===== config.mk =====
export PLATFORM = asap7
export DESIGN_NAME = fetch_queue_flat
export DESIGN_NICKNAME = d
export VERILOG_FILES = /design/src/rtl/fetch_queue_if.sv /design/src/rtl/fetch_queue.sv /design/src/flat_wrapper.sv
export SDC_FILE = /design/constraint.sdc
export NUM_CORES = 1
export LEC_CHECK = 0
export BUFFER_PORTS_ARGS = -buffer_cell BUFx3_ASAP7_75t_R
export CAP_MARGIN = 20
export CELL_PAD_IN_SITES_DETAIL_PLACEMENT = 0
export CELL_PAD_IN_SITES_GLOBAL_PLACEMENT = 2
export CORE_UTILIZATION = 45
export CORNER = TC
export DETAILED_ROUTE_END_ITERATION = 6
export PLACE_DENSITY_LB_ADDON = 0.1
export SYNTH_ARGS = -nofsm -noshare
export SYNTH_HDL_FRONTEND = slang
export SYNTH_SLANG_ARGS = --single-unit

===== constraint.sdc =====
# times in ps, capacitances in fF
create_clock -name clk -period 820 [get_ports clk]
set_clock_uncertainty 10 [all_clocks]
set_input_delay 41 -clock clk [delete_from_list [all_inputs] [get_ports clk]]
set_output_delay 41 -clock clk [all_outputs]
set_load 1 [all_outputs]

===== src/rtl/fetch_queue_if.sv =====
// Instruction-memory request/response and decode-side handshake bundle for fetch_queue.
interface fetch_queue_if #(
  parameter int unsigned XLEN = 32
);
  logic            imem_req_valid;
  logic            imem_req_ready;
  logic [XLEN-1:0] imem_addr;
  logic            imem_rsp_valid;
  logic [XLEN-1:0] imem_rsp_data;
  logic [XLEN-1:0] IR;
  logic [XLEN-1:0] IR_pc;
  logic            IR_valid;
  logic            IR_ready;

  modport master (
    output imem_req_valid, imem_addr, IR, IR_pc, IR_valid,
    input  imem_req_ready, imem_rsp_valid, imem_rsp_data, IR_ready
  );

  modport slave (
    input  imem_req_valid, imem_addr, IR, IR_pc, IR_valid,
    output imem_req_ready, imem_rsp_valid, imem_rsp_data, IR_ready
  );
endinterface


===== src/rtl/fetch_queue.sv =====
// Instruction-fetch front end: PC, credit-limited in-order memory requests,
// DEPTH-entry instruction queue to decode, and conditional redirect with stale-response drop.
module fetch_queue #(
  parameter int unsigned    XLEN     = 32,
  parameter int unsigned    DEPTH    = 4,
  parameter int unsigned    PC_STEP  = 4,
  parameter logic [XLEN-1:0] RESET_PC = '0
) (
  input  logic            clk,
  input  logic            rst,
  fetch_queue_if.master   bus,
  input  logic            redirect,
  input  logic [3:0]      redirect_cond,
  input  logic [XLEN-1:0] redirect_target,
  input  logic [3:0]      NZCV,
  output logic            redirect_taken
);

  localparam int unsigned PTR_W = $clog2(DEPTH);
  localparam int unsigned CNT_W = $clog2(DEPTH + 1);
  localparam int unsigned SUM_W = CNT_W + 1;

  typedef struct packed {
    logic [XLEN-1:0] data;
    logic [XLEN-1:0] pc;
  } entry_t;

  logic [XLEN-1:0]  pc_q, pc_d;
  logic [CNT_W-1:0] occ_q, occ_d;
  logic [CNT_W-1:0] out_cnt_q, out_cnt_d;
  logic [CNT_W-1:0] drop_cnt_q, drop_cnt_d;
  logic [PTR_W-1:0] head_q, head_d, tail_q, tail_d;
  logic [PTR_W-1:0] tag_wr_q, tag_wr_d, tag_rd_q, tag_rd_d;
  entry_t           q_mem_q [DEPTH];
  entry_t           q_mem_d [DEPTH];
  logic [XLEN-1:0]  tag_q [DEPTH];
  logic [XLEN-1:0]  tag_d [DEPTH];

  logic cond_ok, credit, req_fire, rsp_fire, drop, push, pop;

  // Condition decode over {N,Z,C,V}
  always_comb begin
    cond_ok = 1'b0;
    unique case (redirect_cond)
      4'd0:    cond_ok = 1'b1;
      4'd1:    cond_ok = NZCV[2];
      4'd2:    cond_ok = !NZCV[2];
      4'd3:    cond_ok = NZCV[1];
      4'd4:    cond_ok = !NZCV[1];
      4'd5:    cond_ok = NZCV[3];
      4'd6:    cond_ok = !NZCV[3];
      4'd7:    cond_ok = NZCV[0];
      4'd8:    cond_ok = !NZCV[0];
      default: cond_ok = 1'b0;
    endcase
  end

  assign redirect_taken = redirect && cond_ok;

  // Queued words plus in-flight requests never exceed DEPTH, so every response has a slot
  assign credit   = (SUM_W'(occ_q) + SUM_W'(out_cnt_q)) < SUM_W'(DEPTH);
  assign req_fire = bus.imem_req_valid && bus.imem_req_ready;
  assign rsp_fire = bus.imem_rsp_valid;
  assign drop     = rsp_fire && (drop_cnt_q != '0);
  assign push     = rsp_fire && !drop && !redirect_taken;
  assign pop      = (occ_q != '0) && bus.IR_ready;

  assign bus.imem_req_valid = rst && credit && !redirect_taken;
  assign bus.imem_addr      = pc_q;
  assign bus.IR             = q_mem_q[head_q].data;
  assign bus.IR_pc          = q_mem_q[head_q].pc;
  assign bus.IR_valid       = (occ_q != '0);

  always_comb begin
    pc_d       = pc_q;
    occ_d      = occ_q;
    out_cnt_d  = out_cnt_q;
    drop_cnt_d = drop_cnt_q;
    head_d     = head_q;
    tail_d     = tail_q;
    tag_wr_d   = tag_wr_q;
    tag_rd_d   = tag_rd_q;
    q_mem_d    = q_mem_q;
    tag_d      = tag_q;

    if (req_fire) begin
      pc_d            = pc_q + XLEN'(PC_STEP);
      tag_d[tag_wr_q] = pc_q;
      tag_wr_d        = tag_wr_q + PTR_W'(1);
    end
    // Tag FIFO pops on every response, stale or not, to stay aligned with memory order
    if (rsp_fire) begin
      tag_rd_d = tag_rd_q + PTR_W'(1);
    end
    if (push) begin
      q_mem_d[tail_q].data = bus.imem_rsp_data;
      q_mem_d[tail_q].pc   = tag_q[tag_rd_q];
      tail_d               = tail_q + PTR_W'(1);
    end
    if (pop) begin
      head_d = head_q + PTR_W'(1);
    end
    if (drop) begin
      drop_cnt_d = drop_cnt_q - CNT_W'(1);
    end

    out_cnt_d = out_cnt_q + CNT_W'(req_fire) - CNT_W'(rsp_fire);
    occ_d     = occ_q + CNT_W'(push) - CNT_W'(pop);

    // Everything still in flight after this cycle belongs to the old path
    if (redirect_taken) begin
      pc_d       = redirect_target;
      occ_d      = '0;
      head_d     = tail_q;
      drop_cnt_d = out_cnt_q - CNT_W'(rsp_fire);
    end
  end

  always_ff @(posedge clk or negedge rst) begin
    if (!rst) begin
      pc_q       <= RESET_PC;
      occ_q      <= '0;
      out_cnt_q  <= '0;
      drop_cnt_q <= '0;
      head_q     <= '0;
      tail_q     <= '0;
      tag_wr_q   <= '0;
      tag_rd_q   <= '0;
      q_mem_q    <= '{default: '0};
      tag_q      <= '{default: '0};
    end else begin
      pc_q       <= pc_d;
      occ_q      <= occ_d;
      out_cnt_q  <= out_cnt_d;
      drop_cnt_q <= drop_cnt_d;
      head_q     <= head_d;
      tail_q     <= tail_d;
      tag_wr_q   <= tag_wr_d;
      tag_rd_q   <= tag_rd_d;
      q_mem_q    <= q_mem_d;
      tag_q      <= tag_d;
    end
  end

endmodule


===== src/flat_wrapper.sv =====
// flat-port wrapper written by rule: the top's interface ports become plain ports
module fetch_queue_flat 
#(
  parameter int unsigned    XLEN     = 32,
  parameter int unsigned    DEPTH    = 4,
  parameter int unsigned    PC_STEP  = 4,
  parameter logic [XLEN-1:0] RESET_PC = '0
)
  (clk, rst, redirect, redirect_cond, redirect_target, NZCV, redirect_taken, bus_imem_req_valid, bus_imem_addr, bus_IR, bus_IR_pc, bus_IR_valid, bus_imem_req_ready, bus_imem_rsp_valid, bus_imem_rsp_data, bus_IR_ready);
  fetch_queue_if #(.XLEN(XLEN)) bus_i ();
  input  logic clk;
  input  logic rst;
  input  logic redirect;
  input  logic [3:0] redirect_cond;
  input  logic [XLEN-1:0] redirect_target;
  input  logic [3:0] NZCV;
  output logic redirect_taken;
  output wire logic [$bits(bus_i.imem_req_valid)-1:0] bus_imem_req_valid;
  output wire logic [$bits(bus_i.imem_addr)-1:0] bus_imem_addr;
  output wire logic [$bits(bus_i.IR)-1:0] bus_IR;
  output wire logic [$bits(bus_i.IR_pc)-1:0] bus_IR_pc;
  output wire logic [$bits(bus_i.IR_valid)-1:0] bus_IR_valid;
  input wire logic [$bits(bus_i.imem_req_ready)-1:0] bus_imem_req_ready;
  input wire logic [$bits(bus_i.imem_rsp_valid)-1:0] bus_imem_rsp_valid;
  input wire logic [$bits(bus_i.imem_rsp_data)-1:0] bus_imem_rsp_data;
  input wire logic [$bits(bus_i.IR_ready)-1:0] bus_IR_ready;
  assign bus_imem_req_valid = bus_i.imem_req_valid;
  assign bus_imem_addr = bus_i.imem_addr;
  assign bus_IR = bus_i.IR;
  assign bus_IR_pc = bus_i.IR_pc;
  assign bus_IR_valid = bus_i.IR_valid;
  assign bus_i.imem_req_ready = bus_imem_req_ready;
  assign bus_i.imem_rsp_valid = bus_imem_rsp_valid;
  assign bus_i.imem_rsp_data = bus_imem_rsp_data;
  assign bus_i.IR_ready = bus_IR_ready;
  fetch_queue #(.XLEN(XLEN), .DEPTH(DEPTH), .PC_STEP(PC_STEP), .RESET_PC(RESET_PC)) u_core (.clk(clk), .rst(rst), .bus(bus_i), .redirect(redirect), .redirect_cond(redirect_cond), .redirect_target(redirect_target), .NZCV(NZCV), .redirect_taken(redirect_taken));
endmodule

# Word-level counts from Yosys, hierarchy flattened
# Index checks and enable logic that the tools add are counted.
# op_classes
n_reduce_logical	22
order_cmp	7
n_bitwise	4
mux	23
add_sub_neg	12
eq_ne	8
# op_table
cell	count
256-bit bitwise mux	2
64-bit demux with 2-bit select	2
32-bit 2-to-1 mux	6
64-bit 2-to-1 mux	3
64-bit binary-select mux with 2-bit select	1
128-bit bitwise mux	1
32-bit binary-select mux with 2-bit select	1
32-bit demux with 2-bit select	1
32-bit by 3-bit adder with 32-bit output (second input constant)	1
4-bit by 3-bit equality test with 1-bit output (second input constant)	4
3-bit greater-or-equal comparator (second input constant)	4
2-bit inverter with 3-bit output	4
1-bit logical AND	10
3-bit 2-to-1 mux	3
1-bit one-hot mux with 9 select lines	1
3-bit by 1-bit subtractor with 3-bit output	3
2-bit by 1-bit adder with 2-bit output (second input constant)	4
4-bit by 2-bit equality test with 1-bit output (second input constant)	2
3-bit by 1-bit adder with 3-bit output	2
1-bit zero test	6
3-bit by 1-bit less-than comparator with 1-bit output (second input constant)	2
2-bit nonzero test	3
3-bit nonzero test	2
3-bit by 3-bit adder with 4-bit output	1
other kinds (6)	7
# word_totals
in_bits	78
out_inout_bits	99
ff_bits	433
word_cells	96

# Logic depth before layout (Yosys ltp)
# Gate-level depths: netlist of run 1.
# depth
word_depth	8
depth_mapped	11
depth_no_buf	9

# Least setup slack after synthesis of run 1
# No wires, ideal clock.
# synth_path
path_kind	flip-flop to flip-flop
start	register u_core.pc_q[5], in the netlist u_core.bus.imem_addr[5]
end	register u_core.pc_q[31], in the netlist u_core.bus.imem_addr[31]
path_buffers	1
setup_time_ps	8.4
period_less_slack_ps	396.7
path_slack_ps	423.3
stages_incl_launch_ff	9
arrival_time_ps	378.3
required_ps	801.6
path_cell_list	DFFASRHQNx1 -> OR5x1 -> OR4x1 -> BUFx6f -> OR3x2 -> OR3x1 -> OR5x1 -> XNOR2x1 -> AO21x2
# synth_via
elab_chain_len	3
# synth_lines
element	line	text
from (decl)	fetch_queue.sv:28	logic [XLEN-1:0] pc_q, pc_d;
from (signal assigned)	fetch_queue.sv:132	pc_q <= pc_d;
32-bit by 3-bit adder with 32-bit output	fetch_queue.sv:87	pc_d = pc_q + XLEN'(PC_STEP);
32-bit 2-to-1 mux	fetch_queue.sv:86	if (req_fire) begin
32-bit 2-to-1 mux	fetch_queue.sv:111	if (redirect_taken) begin
# Every way passes these cells. The select of a mux whose other input is x is not followed.
# A chain may end at the register's enable or synchronous reset.

# Worst setup path after layout of run 1
# layout_path
start	register u_core.head_q[0]
end	output port bus_IR[22]
# layout_via
elab_chain_len	4
# layout_lines
element	line	text
from (decl)	fetch_queue.sv:32	logic [PTR_W-1:0] head_q, head_d, tail_q, tail_d;
from (signal assigned)	fetch_queue.sv:125	head_q <= '0;
from (signal assigned)	fetch_queue.sv:136	head_q <= head_d;
2-bit inverter with 3-bit output (implied by the code)	fetch_queue.sv:70	assign bus.IR = q_mem_q[head_q].data;
64-bit binary-select mux with 2-bit select	fetch_queue.sv:70	
64-bit 2-to-1 mux (implied by the code) (2 in series)	fetch_queue.sv:70	
to (decl)	flat_wrapper.sv:20	output wire logic [$bits(bus_i.IR)-1:0] bus_IR;
# Every way passes these cells. The select of a mux whose other input is x is not followed.

==> results of run 1 <==
cells in the mapped netlist (15+ instances only):
| master | number | area (um2) |
|---|---|---|
| OA21x2 | 319 | 32.6 |
| NAND2x1 | 371 | 32.5 |
| OR3x1 | 19 | 1.66 |
| AND3x1 | 90 | 7.87 |
| OAI21x1 | 82 | 9.56 |
| AOI21x1 | 79 | 9.21 |
| AO21x1 | 192 | 16.8 |
| DFFASRHQNx1 | 433 | 164 |
| INVx1 | 181 | 7.92 |
| NOR2x1 | 33 | 2.89 |
| XNOR2x2 | 15 | 2.41 |
| OR2x2 | 84 | 7.35 |
| BUFx2 | 178 | 13.0 |
| OA211x2 | 117 | 13.6 |
per-stage QoR:
stage / hold slack (ps) / util (%) / cells / setup slack (ps) / instance area, um2
global placement: 39.2 / 49.8 / 2983 / 248 / 364
finish: 8.07 / 53.6 / 3269 / 236 / 392
CTS: 0.411 / 53.6 / 3268 / 270 / 392
floorplan: 9.84 / - / 2707 / 423 / 351
global route: 2.73 / 53.6 / 3269 / 251 / 392
detailed placement: 38.4 / 49.8 / 2983 / 244 / 364
report_power, final:
group / leakage, uW / switching, uW / internal, uW / total [uW]
combinational: 0.168 / 775 / 916 / 1690
sequential: 0.0812 / 236 / 1050 / 1290
clock: 0.0162 / 225 / 258 / 483
worst min-delay path by stage:
| stage | to | cells after the start | start | slack, ps |
|---|---|---|---|---|
| 2_1_floorplan | u_core.bus.imem_addr[0] | 0 | rst | 10 |
| 3_3_place_gp | u_core.bus.imem_addr[11] | 1 | rst | 39 |
| 5_1_grt | u_core.bus.imem_addr[20] | 5 | redirect_target[20] | 3 |
| 6_report | u_core.q_mem_q[191] | 5 | bus_imem_rsp_data[31] | 8 |
| 3_5_place_dp | u_core.bus.imem_addr[13] | 1 | rst | 38 |
| 4_1_cts | u_core.bus.imem_addr[20] | 5 | redirect_target[20] | 0.4 |
worst max-delay path: cells and delay by family (launching register included):
kind / cells / cell delay (ps)
AOI/OAI and AO/OA: 2 / 40
and+or+nand+nor: 1 / 66
DFF: 1 / 129
buffers and inverters: 2 / 89
metal layers:
layer / global-route usage, % / up-vias
M1: - / 8645
M2: 26.8 / 13700
M3: 22.3 / 1178
M4: 1.67 / 140
M5: 1.58 / 0
M6: 0 / 0
M7: 0 / -
registers in the layout, indices dropped and copies added (netlist names):
| name | flops |
|---|---|
| u_core.head_q | 2 |
| u_core.bus.imem_addr | 32 |
| u_core.tag_q | 128 |
| u_core.tail_q | 2 |
| u_core.tag_rd_q | 2 |
| u_core.drop_cnt_q | 3 |
| u_core.q_mem_q | 256 |
| u_core.out_cnt_q | 3 |
| u_core.tag_wr_q | 2 |
| u_core.occ_q | 3 |
cell families after synthesis:
logic type,after synthesis
xor gates and xnor gates,18
buffers and inverters,363
AOI/OAI and AO/OA,817
DFF,433
and+or+nand+nor,641
other,1
adders and majority gates,2
area by class of cell:
| cell class | count | area [um2] | area share, % |
|---|---|---|---|
| inverter | 181 | 7.98 | 2.03 |
| multi-input combinational | 1478 | 147 | 37.4 |
| tie | 433 | 18.9 | 4.83 |
| timing repair buffer | 450 | 36.6 | 9.33 |
| tap | 251 | 7.32 | 1.86 |
| sequential | 433 | 164 | 41.8 |
| clock inverter | 6 | 0.598 | 0.152 |
| clock buffer | 37 | 9.94 | 2.53 |
what timing repair did:
action | CTS | global route
resized for setup | 0 | 0
endpoints found under the hold margin | 244 | 1
setup buffers | 0 | 0
hold buffers | 242 | 1
==> metrics.md, run 1 <==
| Metric | Value |
|---|---|
| Worst slew pin tran | 426 ps |
| Crit start category | flop |
| Max-Cap Viols | 0 |
| Vias in the first global route | 21900 |
| Worst EP arrival | 533 ps |
| Power Total | 3460 uW |
| Final hold violation count | 0 |
| M3 WL | 3.86 mm |
| Via count | 23700 |
| Die Height | 29.2 um |
| Simple-gate portion of the synthesized area | 17.1% |
| Unrepaired setup endpoints after global routing | no |
| Routed M4 length | 584 um |
| Die ar. | 851 um2 |
| Clk sink count | 433 |
| Adder-cell share of the synthesized area | 0.123% |
| CP startpoint | u_core.head_q[0] |
| Total negative slack | 0 ps |
| HPWL Detailed | 4.67 mm |
| Total track usage | 10.7% |
| Nets | 3083 |
| Fillers | 3898 |
| Min-Delay Path Class | in2reg |
| Yosys reg bits | 433 |
| Critical Path End | bus_IR[22] |
| Cells along the critical path | BUFx10 > OR2x2 > OAI21x1 > AO21x1 > BUFx3 |
| Placer Congestion | 0.549 |
| Port-buffer cells | 176 |
| Pwr dens | 8820 nW/um2 |
| Pin count of the biggest net entering global routing | 149 |
| Reg clk slew, reported paths | 18 ps |
| Unique cell type count in the Yosys netlist | 39 |
| Initial DRC Count | 374 |
| TritonCTS clock tree | built |
| Top sig layer | M5 |
| Sequential cell area fraction in the yosys report | 49.4% |
| Worst VDD drop | 3.83 mV |
| Crit Path Max Fanout | 148 |
| M2 Wirelength | 3.13 mm |
| Compound-Gate Fraction of Synth Area | 26.1% |
| First-pass GRT wire length | 12.0 mm |
| FF-to-FF Start | u_core.out_cnt_q[1] |
| Skew-Pair Late Insertion Delay | 101 ps |
| Main combinational cell family by area after synthesis | compound AO/OA/AOI/OAI gates |
| Die Width | 29.2 um |
| Max-slew violations | 111 |
| # diodes | 0 |
| Routed Antenna Nets | 0 |
| Final wirelength | 7.73 mm |
| Yosys warns | 1 |
| GRT Residual Overflow | 0 |
| XOR/XNOR Fraction of Synth Area | 0.877% |
| Ratio of final minimum period to clock period | 71.2% |
| Worst-case clock buffer depth | 3 |
| Rows | 100 |
| CTS root buf | BUFx8 |
| P&R area growth vs syn | 18.1% |
| LEAKAGE | 0.266 uW |
| Fraction of layout cells with a size suffix above 1 | 34.9% |
| Most frequent cells in the layout | DFFASRHQNx1 (433), TIEHIx1 (433), NAND2x1 (371) |
| CP Class | reg2out |
| Failing checks | slew limit |
| Initial Utilization | 45.4% |
| Area of the core | 732 um2 |
| Top FF cell, synth | DFFASRHQNx1 |
| Reg2Reg Capture Point | u_core.tag_q[37] |
| Htree depth | 1 |
| Worst Reg-to-Reg Cells | 7 |
| Synth Cell Area | 332 um2 |
| Pre-Repair DR Iteration Count | 5 |
| Rel. slew slack | -33.1% |
| Ys async rst share | 100% |
| Final number of setup-violating endpoints | 0 |
| CP endpoint kind | output pin |
| DRC Markers | 0 |
| CP peak stage delay | 129 ps |
| Synth Area per Inst | 0.146 um2 |
| Crit path time final | 584 ps |
| WL/cell | 2.36 um |
| Io pins | 177 |
| Status | complete, but fails checks |
| Fmax | 1710 MHz |
| Required time worst endpoint | 769 ps |
| Post-Syn Instances | 2275 |
| TritonCTS Buffers | 26 |
| Worst path slowest cell | DFFASRHQNx1 |
| DR vias/cell | 7.25 |
| FF-to-FF setup slack | 309 ps |
Power figures use the tool's default switching activity.
==> inputs of run 2 (changes only) <==
CORE_UTILIZATION = 42   (was 45)
clock period = 590 ps   (was 820 ps; I/O delays follow)
==> run 2 against run 1 <==
  * The flow now finishes without violations
  * Sequential power grew 38%
  * Largest power group unchanged
  * Sequential share of layout area fell by 0.57 points
  * Global-route usage shrank 0.22 points
  * Via count up 1.3%
  * Critical path type is now reg2reg
  * Worst setup slack got worse by 160 ps
  * Non-clock buffer count up 55
  * Cell count rose by 2.0%
==> metrics.md, run 2 (synthesized netlist as in run 1, its figures left out) <==
| Metric | Value |
|---|---|
| Status | finished clean |
| Worst slew pin tran | 304 ps (-122 ps) |
| TritonCTS clock tree | built |
| Rel. slew slack | 4.99% (+38 points) |
| Nets | 3138 (+1.8%) |
| Via count | 24000 (+1.3%) |
| Crit Path Max Fanout | 65 (-56%) |
| Largest Register | u_core.q_mem_q |
| Clk sink count | 433 (unchanged) |
| Die Width | 30.1 um (+3.3%) |
| HPWL Detailed | 4.69 mm (+0.40%) |
| DRC Markers | 0 (unchanged) |
| Max-Cap Viols | 0 (unchanged) |
| Vias in the first global route | 22400 (+2.5%) |
| Most frequent cells in the layout | DFFASRHQNx1 (433), TIEHIx1 (433), NAND2x1 (371) |
| Worst Reg-to-Reg Cells | 8 (+1) |
| P&R area growth vs syn | 19.7% |
| Fmax | 1940 MHz |
| Pre-Repair DR Iteration Count | 4 (-1) |
| Reg2Reg Capture Point | u_core.tag_q[39] |
| Worst-case clock buffer depth | 3 (unchanged) |
| CP startpoint | u_core.out_cnt_q[1] |
| Fraction of layout cells with a size suffix above 1 | 36.2% (+1.3 points) |
| Total negative slack | 0 ps (unchanged) |
| Total track usage | 10.5% (-0.22 points) |
| Power Total | 4850 uW (+40%) |
| Worst VDD drop | 6.38 mV (+66%) |
| Min-Delay Path Class | in2reg |
| WL/cell | 2.38 um (+0.79%) |
| Rows | 103 (+3.0%) |
| Worst Hold End | u_core.bus.imem_addr[23] |
| TritonCTS Buffers | 26 (unchanged) |
| DP Cell Count | 2990 (+0.23%) |
| Ratio of final minimum period to clock period | 87.3% |
| Final std cells w/o fill | 3336 (+2.0%) |
| Min-delay src | redirect_target[23] |
| First-pass GRT wire length | 12.3 mm (+2.4%) |
| Initial Utilization | 42.6% (-2.8 points) |
| Hold Path Stages | 7 (+2) |
| GRT Residual Overflow | 0 (unchanged) |
| Final number of setup-violating endpoints | 0 (unchanged) |
| Pwr dens | 12200 nW/um2 (+38%) |
| Skew-Pair Late Insertion Delay | 100 ps (about the same) |
| Io pins | 177 (unchanged) |
| CP Class | reg2reg |
| Max-slew violations | 0 (-100%) |
| Area of the core | 781 um2 (+6.7%) |
| Htree depth | 1 (unchanged) |
| LEAKAGE | 0.272 uW (+2.3%) |
| Final wirelength | 7.95 mm (+2.9%) |
| DR vias/cell | 7.19 (-0.78%) |
| Required time worst endpoint | 664 ps (-105 ps) |
| Crit start category | flop |
| Worst EP arrival | 589 ps (+56 ps) |
| Port-buffer cells | 176 (unchanged) |
| Initial DRC Count | 512 (+37%) |
| Unrepaired setup endpoints after global routing | no |
| Routed Antenna Nets | 0 (unchanged) |
| Die Height | 30.1 um (+3.3%) |
| Pin count of the biggest net entering global routing | 194 (+30%) |
| Placer Congestion | 0.542 (-1.1%) |
| Max FFs per register | 256 (unchanged) |
| Die ar. | 908 um2 (+6.6%) |
| Final hold violation count | 0 (unchanged) |
| Reg clk slew, reported paths | 18 ps (about the same) |
| CTS root buf | BUFx8 |
| FF-to-FF Start | u_core.out_cnt_q[1] |
| # diodes | 0 (unchanged) |
| CP endpoint kind | flop |
| Crit path time final | 515 ps |
| FF-to-FF setup slack | 75 ps (-234 ps) |
-- run 2: changes by cell type in the layout (fill, tap and decap cells not counted), sizes merged --
| cell | previous run | this run |
|---|---|---|
| BUF | 487 | 543 |
| INV | 187 | 190 |
| CKINVDC | 0 | 1 |
-- run 2: layout make-up --
cell class	instances	area (um2)
tie cells	433	18.9
clock buffers	38	10.1
well taps	258	7.52
inverters	181	7.98
multi-input cells	1478	147
repair buffers	505	41.1
clock inverters	10	1.14
flip-flops and latches	433	164
fillers	4187	383
-- run 2: worst max path at each step --
stage	endpoint	slack, ps
floorplan	u_core.bus.imem_addr[31]	193
global placement	u_core.tag_q[45]	94
detailed placement	u_core.tag_q[46]	93
CTS	u_core.tag_q[39]	80
global route	u_core.tag_q[39]	60
finish	u_core.tag_q[39]	75
-- run 2: critical path, cell delays in order, from the launching register on --
cell and delay, ps:
DFFASRHQNx1 85, OA211x2 45, OA211x2 42, AND2x2 42, OA211x2 53, BUFx3 74
NAND2x1 31, BUFx3 76, AOI21x1 21
-- run 2: stage by stage --
step / hold WS, ps / area [um2] / setup slack [ps] / util (%)
3_5_place_dp: 18.3 / 365 / 93.1 / 46.7
6_report: 7.01 / 398 / 75.1 / 50.9
5_1_grt: 0.432 / 398 / 59.9 / 50.9
2_1_floorplan: -1.66 / 351 / 193 / -
3_3_place_gp: 18.1 / 365 / 93.8 / 46.7
4_1_cts: 0.0227 / 398 / 80.0 / 50.9
-- run 2: power by group --
group / internal [uW] / switching [uW]
combinational: 1280 / 1100
clock: 368 / 324
sequential: 1460 / 320
-- run 2: layer usage --
layer / vias to the layer above / wire length, um / global-route usage (%)
M7: - / 0 / 0
M6: 0 / 0 / 0
M5: 0 / 121 / 1.19
M4: 130 / 641 / 1.91
M3: 1174 / 3980 / 22.3
M2: 13900 / 3210 / 25.8
M1: 8760 / - / -
-- run 2: what timing repair did --
| item | in CTS | in global routing |
|---|---|---|
| endpoints found under the hold margin | 567 | 0 |
| setup buffers | 0 | 0 |
| hold buffers | 298 | 0 |
| gates resized for setup | 0 | 0 |
==> inputs of run 3 (changes only) <==
--- a/config.mk
+++ b/config.mk
@@ -13,2 +13,3 @@
 export CORNER = TC
+export CTS_CLUSTER_DIAMETER = 25
 export DETAILED_ROUTE_END_ITERATION = 6
==> constraint.sdc (replaced) <==
# times in ps, capacitances in fF
create_clock -name clk -period 590 [get_ports clk]
set_clock_uncertainty 10 [all_clocks]
set_input_delay 118 -clock clk [delete_from_list [all_inputs] [get_ports clk]]
set_output_delay 118 -clock clk [all_outputs]
set_load 1 [all_outputs]
==> run 3 against run 2 <==
  * Clock power is 3.8% lower
  * Core utilization is 2.7 points lower
  * Worst setup slack worse by 34 ps
  * Critical endpoint is now bus_IR[17]
==> metrics.md, run 3 (synthesized netlist as in run 1, its figures left out) <==
| Metric | Value |
|---|---|
| Status | finished clean |
| Clk sink count | 433 (unchanged) |
| WL/cell | 2.50 um (+4.9%) |
| Die ar. | 908 um2 (unchanged) |
| M3 WL | 3.76 mm (-5.6%) |
| M2 Wirelength | 3.15 mm (-1.9%) |
| CP Class | reg2out |
| FF-to-FF Start | u_core.out_cnt_q[1] |
| Required time worst endpoint | 462 ps (-202 ps) |
| FF-to-FF setup slack | 69 ps (-6 ps) |
| Max-slew violations | 0 (unchanged) |
| Crit Path Max Fanout | 193 (+200%) |
| Worst EP arrival | 421 ps (-168 ps) |
| Int Pwr | 3040 uW (-2.2%) |
| Crit start category | flop |
| Routed M4 length | 551 um (-14%) |
| P&R area growth vs syn | 13.3% |
| Final core occ | 48.2% (-2.7 points) |
| First-pass GRT wire length | 11.7 mm (-5.2%) |
| Placer Congestion | 0.534 (-1.6%) |
| Unrepaired setup endpoints after global routing | no |
| Final wirelength | 7.61 mm (-4.2%) |
| Total negative slack | 0 ps (unchanged) |
| # diodes | 0 (unchanged) |
| Total track usage | 9.98% (-0.52 points) |
| Die Height | 30.1 um (unchanged) |
| TritonCTS clock tree | built |
| Crit path time final | 549 ps (+33.8 ps) |
| Pwr dens | 12600 nW/um2 (+3.3%) |
| Pin count of the biggest net entering global routing | 194 (unchanged) |
| Critical Path End | bus_IR[17] |
| Share of total power in combinational logic | 48.4% (-0.6 points) |
| Vias in the first global route | 20700 (-7.8%) |
| Die Width | 30.1 um (unchanged) |
| Skew-Pair Late Insertion Delay | 101 ps (about the same) |
| DRC Markers | 0 (unchanged) |
| Rows | 103 (unchanged) |
| Final hold violation count | 0 (unchanged) |
| WHS | 22.0 ps (+15.0 ps) |
| Largest Register | u_core.q_mem_q |
| Switching power | 1700 uW (-2.2%) |
| Max FFs per register | 256 (unchanged) |
| LEAKAGE | 0.252 uW (-7.4%) |
| Initial DRC Count | 434 (-15%) |
| Switching Fraction | 35.9% (about the same) |
| Htree depth | 1 (unchanged) |
| HPWL Detailed | 4.71 mm (+0.34%) |
| Nets | 2849 (-9.2%) |
| Most frequent cells in the layout | DFFASRHQNx1 (433), TIEHIx1 (433), NAND2x1 (371) |
| CTS root buf | BUFx8 |
| CP startpoint | u_core.head_q[0] |
| Reg clk slew, reported paths | 16 ps (-2 ps) |
| Worst VDD drop | 6.22 mV (-2.4%) |
| Reg2Reg Capture Point | u_core.tag_q[44] |
| DR vias/cell | 7.44 (+3.4%) |
| Worst slew pin tran | 282 ps (-22.3 ps) |
| Fraction of layout cells with a size suffix above 1 | 29.5% (-6.6 points) |
| CTS resizes | 0 (unchanged) |
| Placed inst area | 366 um2 (+0.29%) |
| Design area | 377 um2 (-5.4%) |
| GRT Residual Overflow | 0 (unchanged) |
| Port-buffer cells | 176 (unchanged) |
| Area of the core | 781 um2 (unchanged) |
| CP endpoint kind | output pin |
| Worst Reg-to-Reg Cells | 8 (unchanged) |
| Routed Antenna Nets | 0 (unchanged) |
| Ratio of final minimum period to clock period | 93.0% (+5.7 points) |
| Pre-Repair DR Iteration Count | 4 (unchanged) |
| Fmax | 1820 MHz (-6.2%) |
| Clock share of power | 14.0% (-0.3 points) |
| Max-Cap Viols | 0 (unchanged) |
| TritonCTS Buffers | 26 (unchanged) |
| Io pins | 177 (unchanged) |
| Rel. slew slack | 12.0% (+7.0 points) |
| Final number of setup-violating endpoints | 0 (unchanged) |
| Via count | 22700 (-5.6%) |
| Min-Delay Path Class | in2async |
| Worst-case clock buffer depth | 3 (unchanged) |
| Initial Utilization | 42.6% (unchanged) |
| Flop pwr share | 37.5% (+0.8 points) |
==> run 3: cell count changes in the layout (fill, tap and decap cells not counted) <==
| cell | change |
|---|---|
| INVx6 | -1 |
| INVx11 | +1 |
| INVx4 | -4 |
| BUFx8 | +3 |
| BUFx6f | +4 |
| CKINVDCx10 | -1 |
| BUFx2 | -293 |
| INVx3 | +2 |
| BUFx3 | +3 |
| BUFx10 | -4 |
==> run 3: final cells by class <==
type | instances | area [um2]
fillers | 4081 | 404
flip-flops and latches | 433 | 164
multi-input cells | 1478 | 147
repair buffers | 216 | 20.5
tie cells | 433 | 18.9
clock buffers | 40 | 9.91
inverters | 181 | 7.98
well taps | 258 | 7.52
clock inverters | 7 | 0.656
==> run 3: critical path: stages, from the launching register on <==
cell         delay [ps]
DFFASRHQNx1          69
BUFx10               68
OR2x2                59
OAI21x1              11
AO21x1               27
BUFx3                20
==> run 3: layer usage <==
layer,track usage (%),share of wire [%]
M2,24.9,41
M3,20.8,49
M4,1.73,7.2
M5,1.30,2.1
M6,0,0
M7,0,0
==> run 3: what timing repair did <==
item,in CTS,in global routing
setup endpoints to repair,0,0
hold endpoints to repair,8,0
setup buffers,0,0
hold buffers,1,0
==> run 3: stage by stage <==
stage,total power (uW),instances,worst slack [ps]
final,4740,3046,41.3
after CTS,4770,3046,56.5
after floorplan,3620,2707,96.2
after global routing,4930,3046,33.4
after detailed placement,4110,2998,45.6
after global placement,4090,2998,47.8
==> run 3: worst min path at each step <==
stage	from	endpoint	slack [ps]	cells past startpoint
after floorplan	u_core.tag_q[64]	u_core.tag_q[64]	45	1
after global placement	u_core.tag_q[95]	u_core.tag_q[95]	47	1
after detailed placement	u_core.tag_q[64]	u_core.tag_q[64]	48	1
after CTS	rst	u_core.q_mem_q[47]	14	2
after global routing	rst	u_core.q_mem_q[47]	13	2
final	rst	u_core.q_mem_q[47]	22	2
==> run 3: power by group through the flow <==
stage	Combinational, uW	Sequential (uW)	Clock [uW]
3_3_place_gp	2300	1800	0
2_1_floorplan	1870	1760	0
6_report	2300	1780	666
3_5_place_dp	2310	1800	0
4_1_cts	2320	1780	677
5_1_grt	2430	1810	702
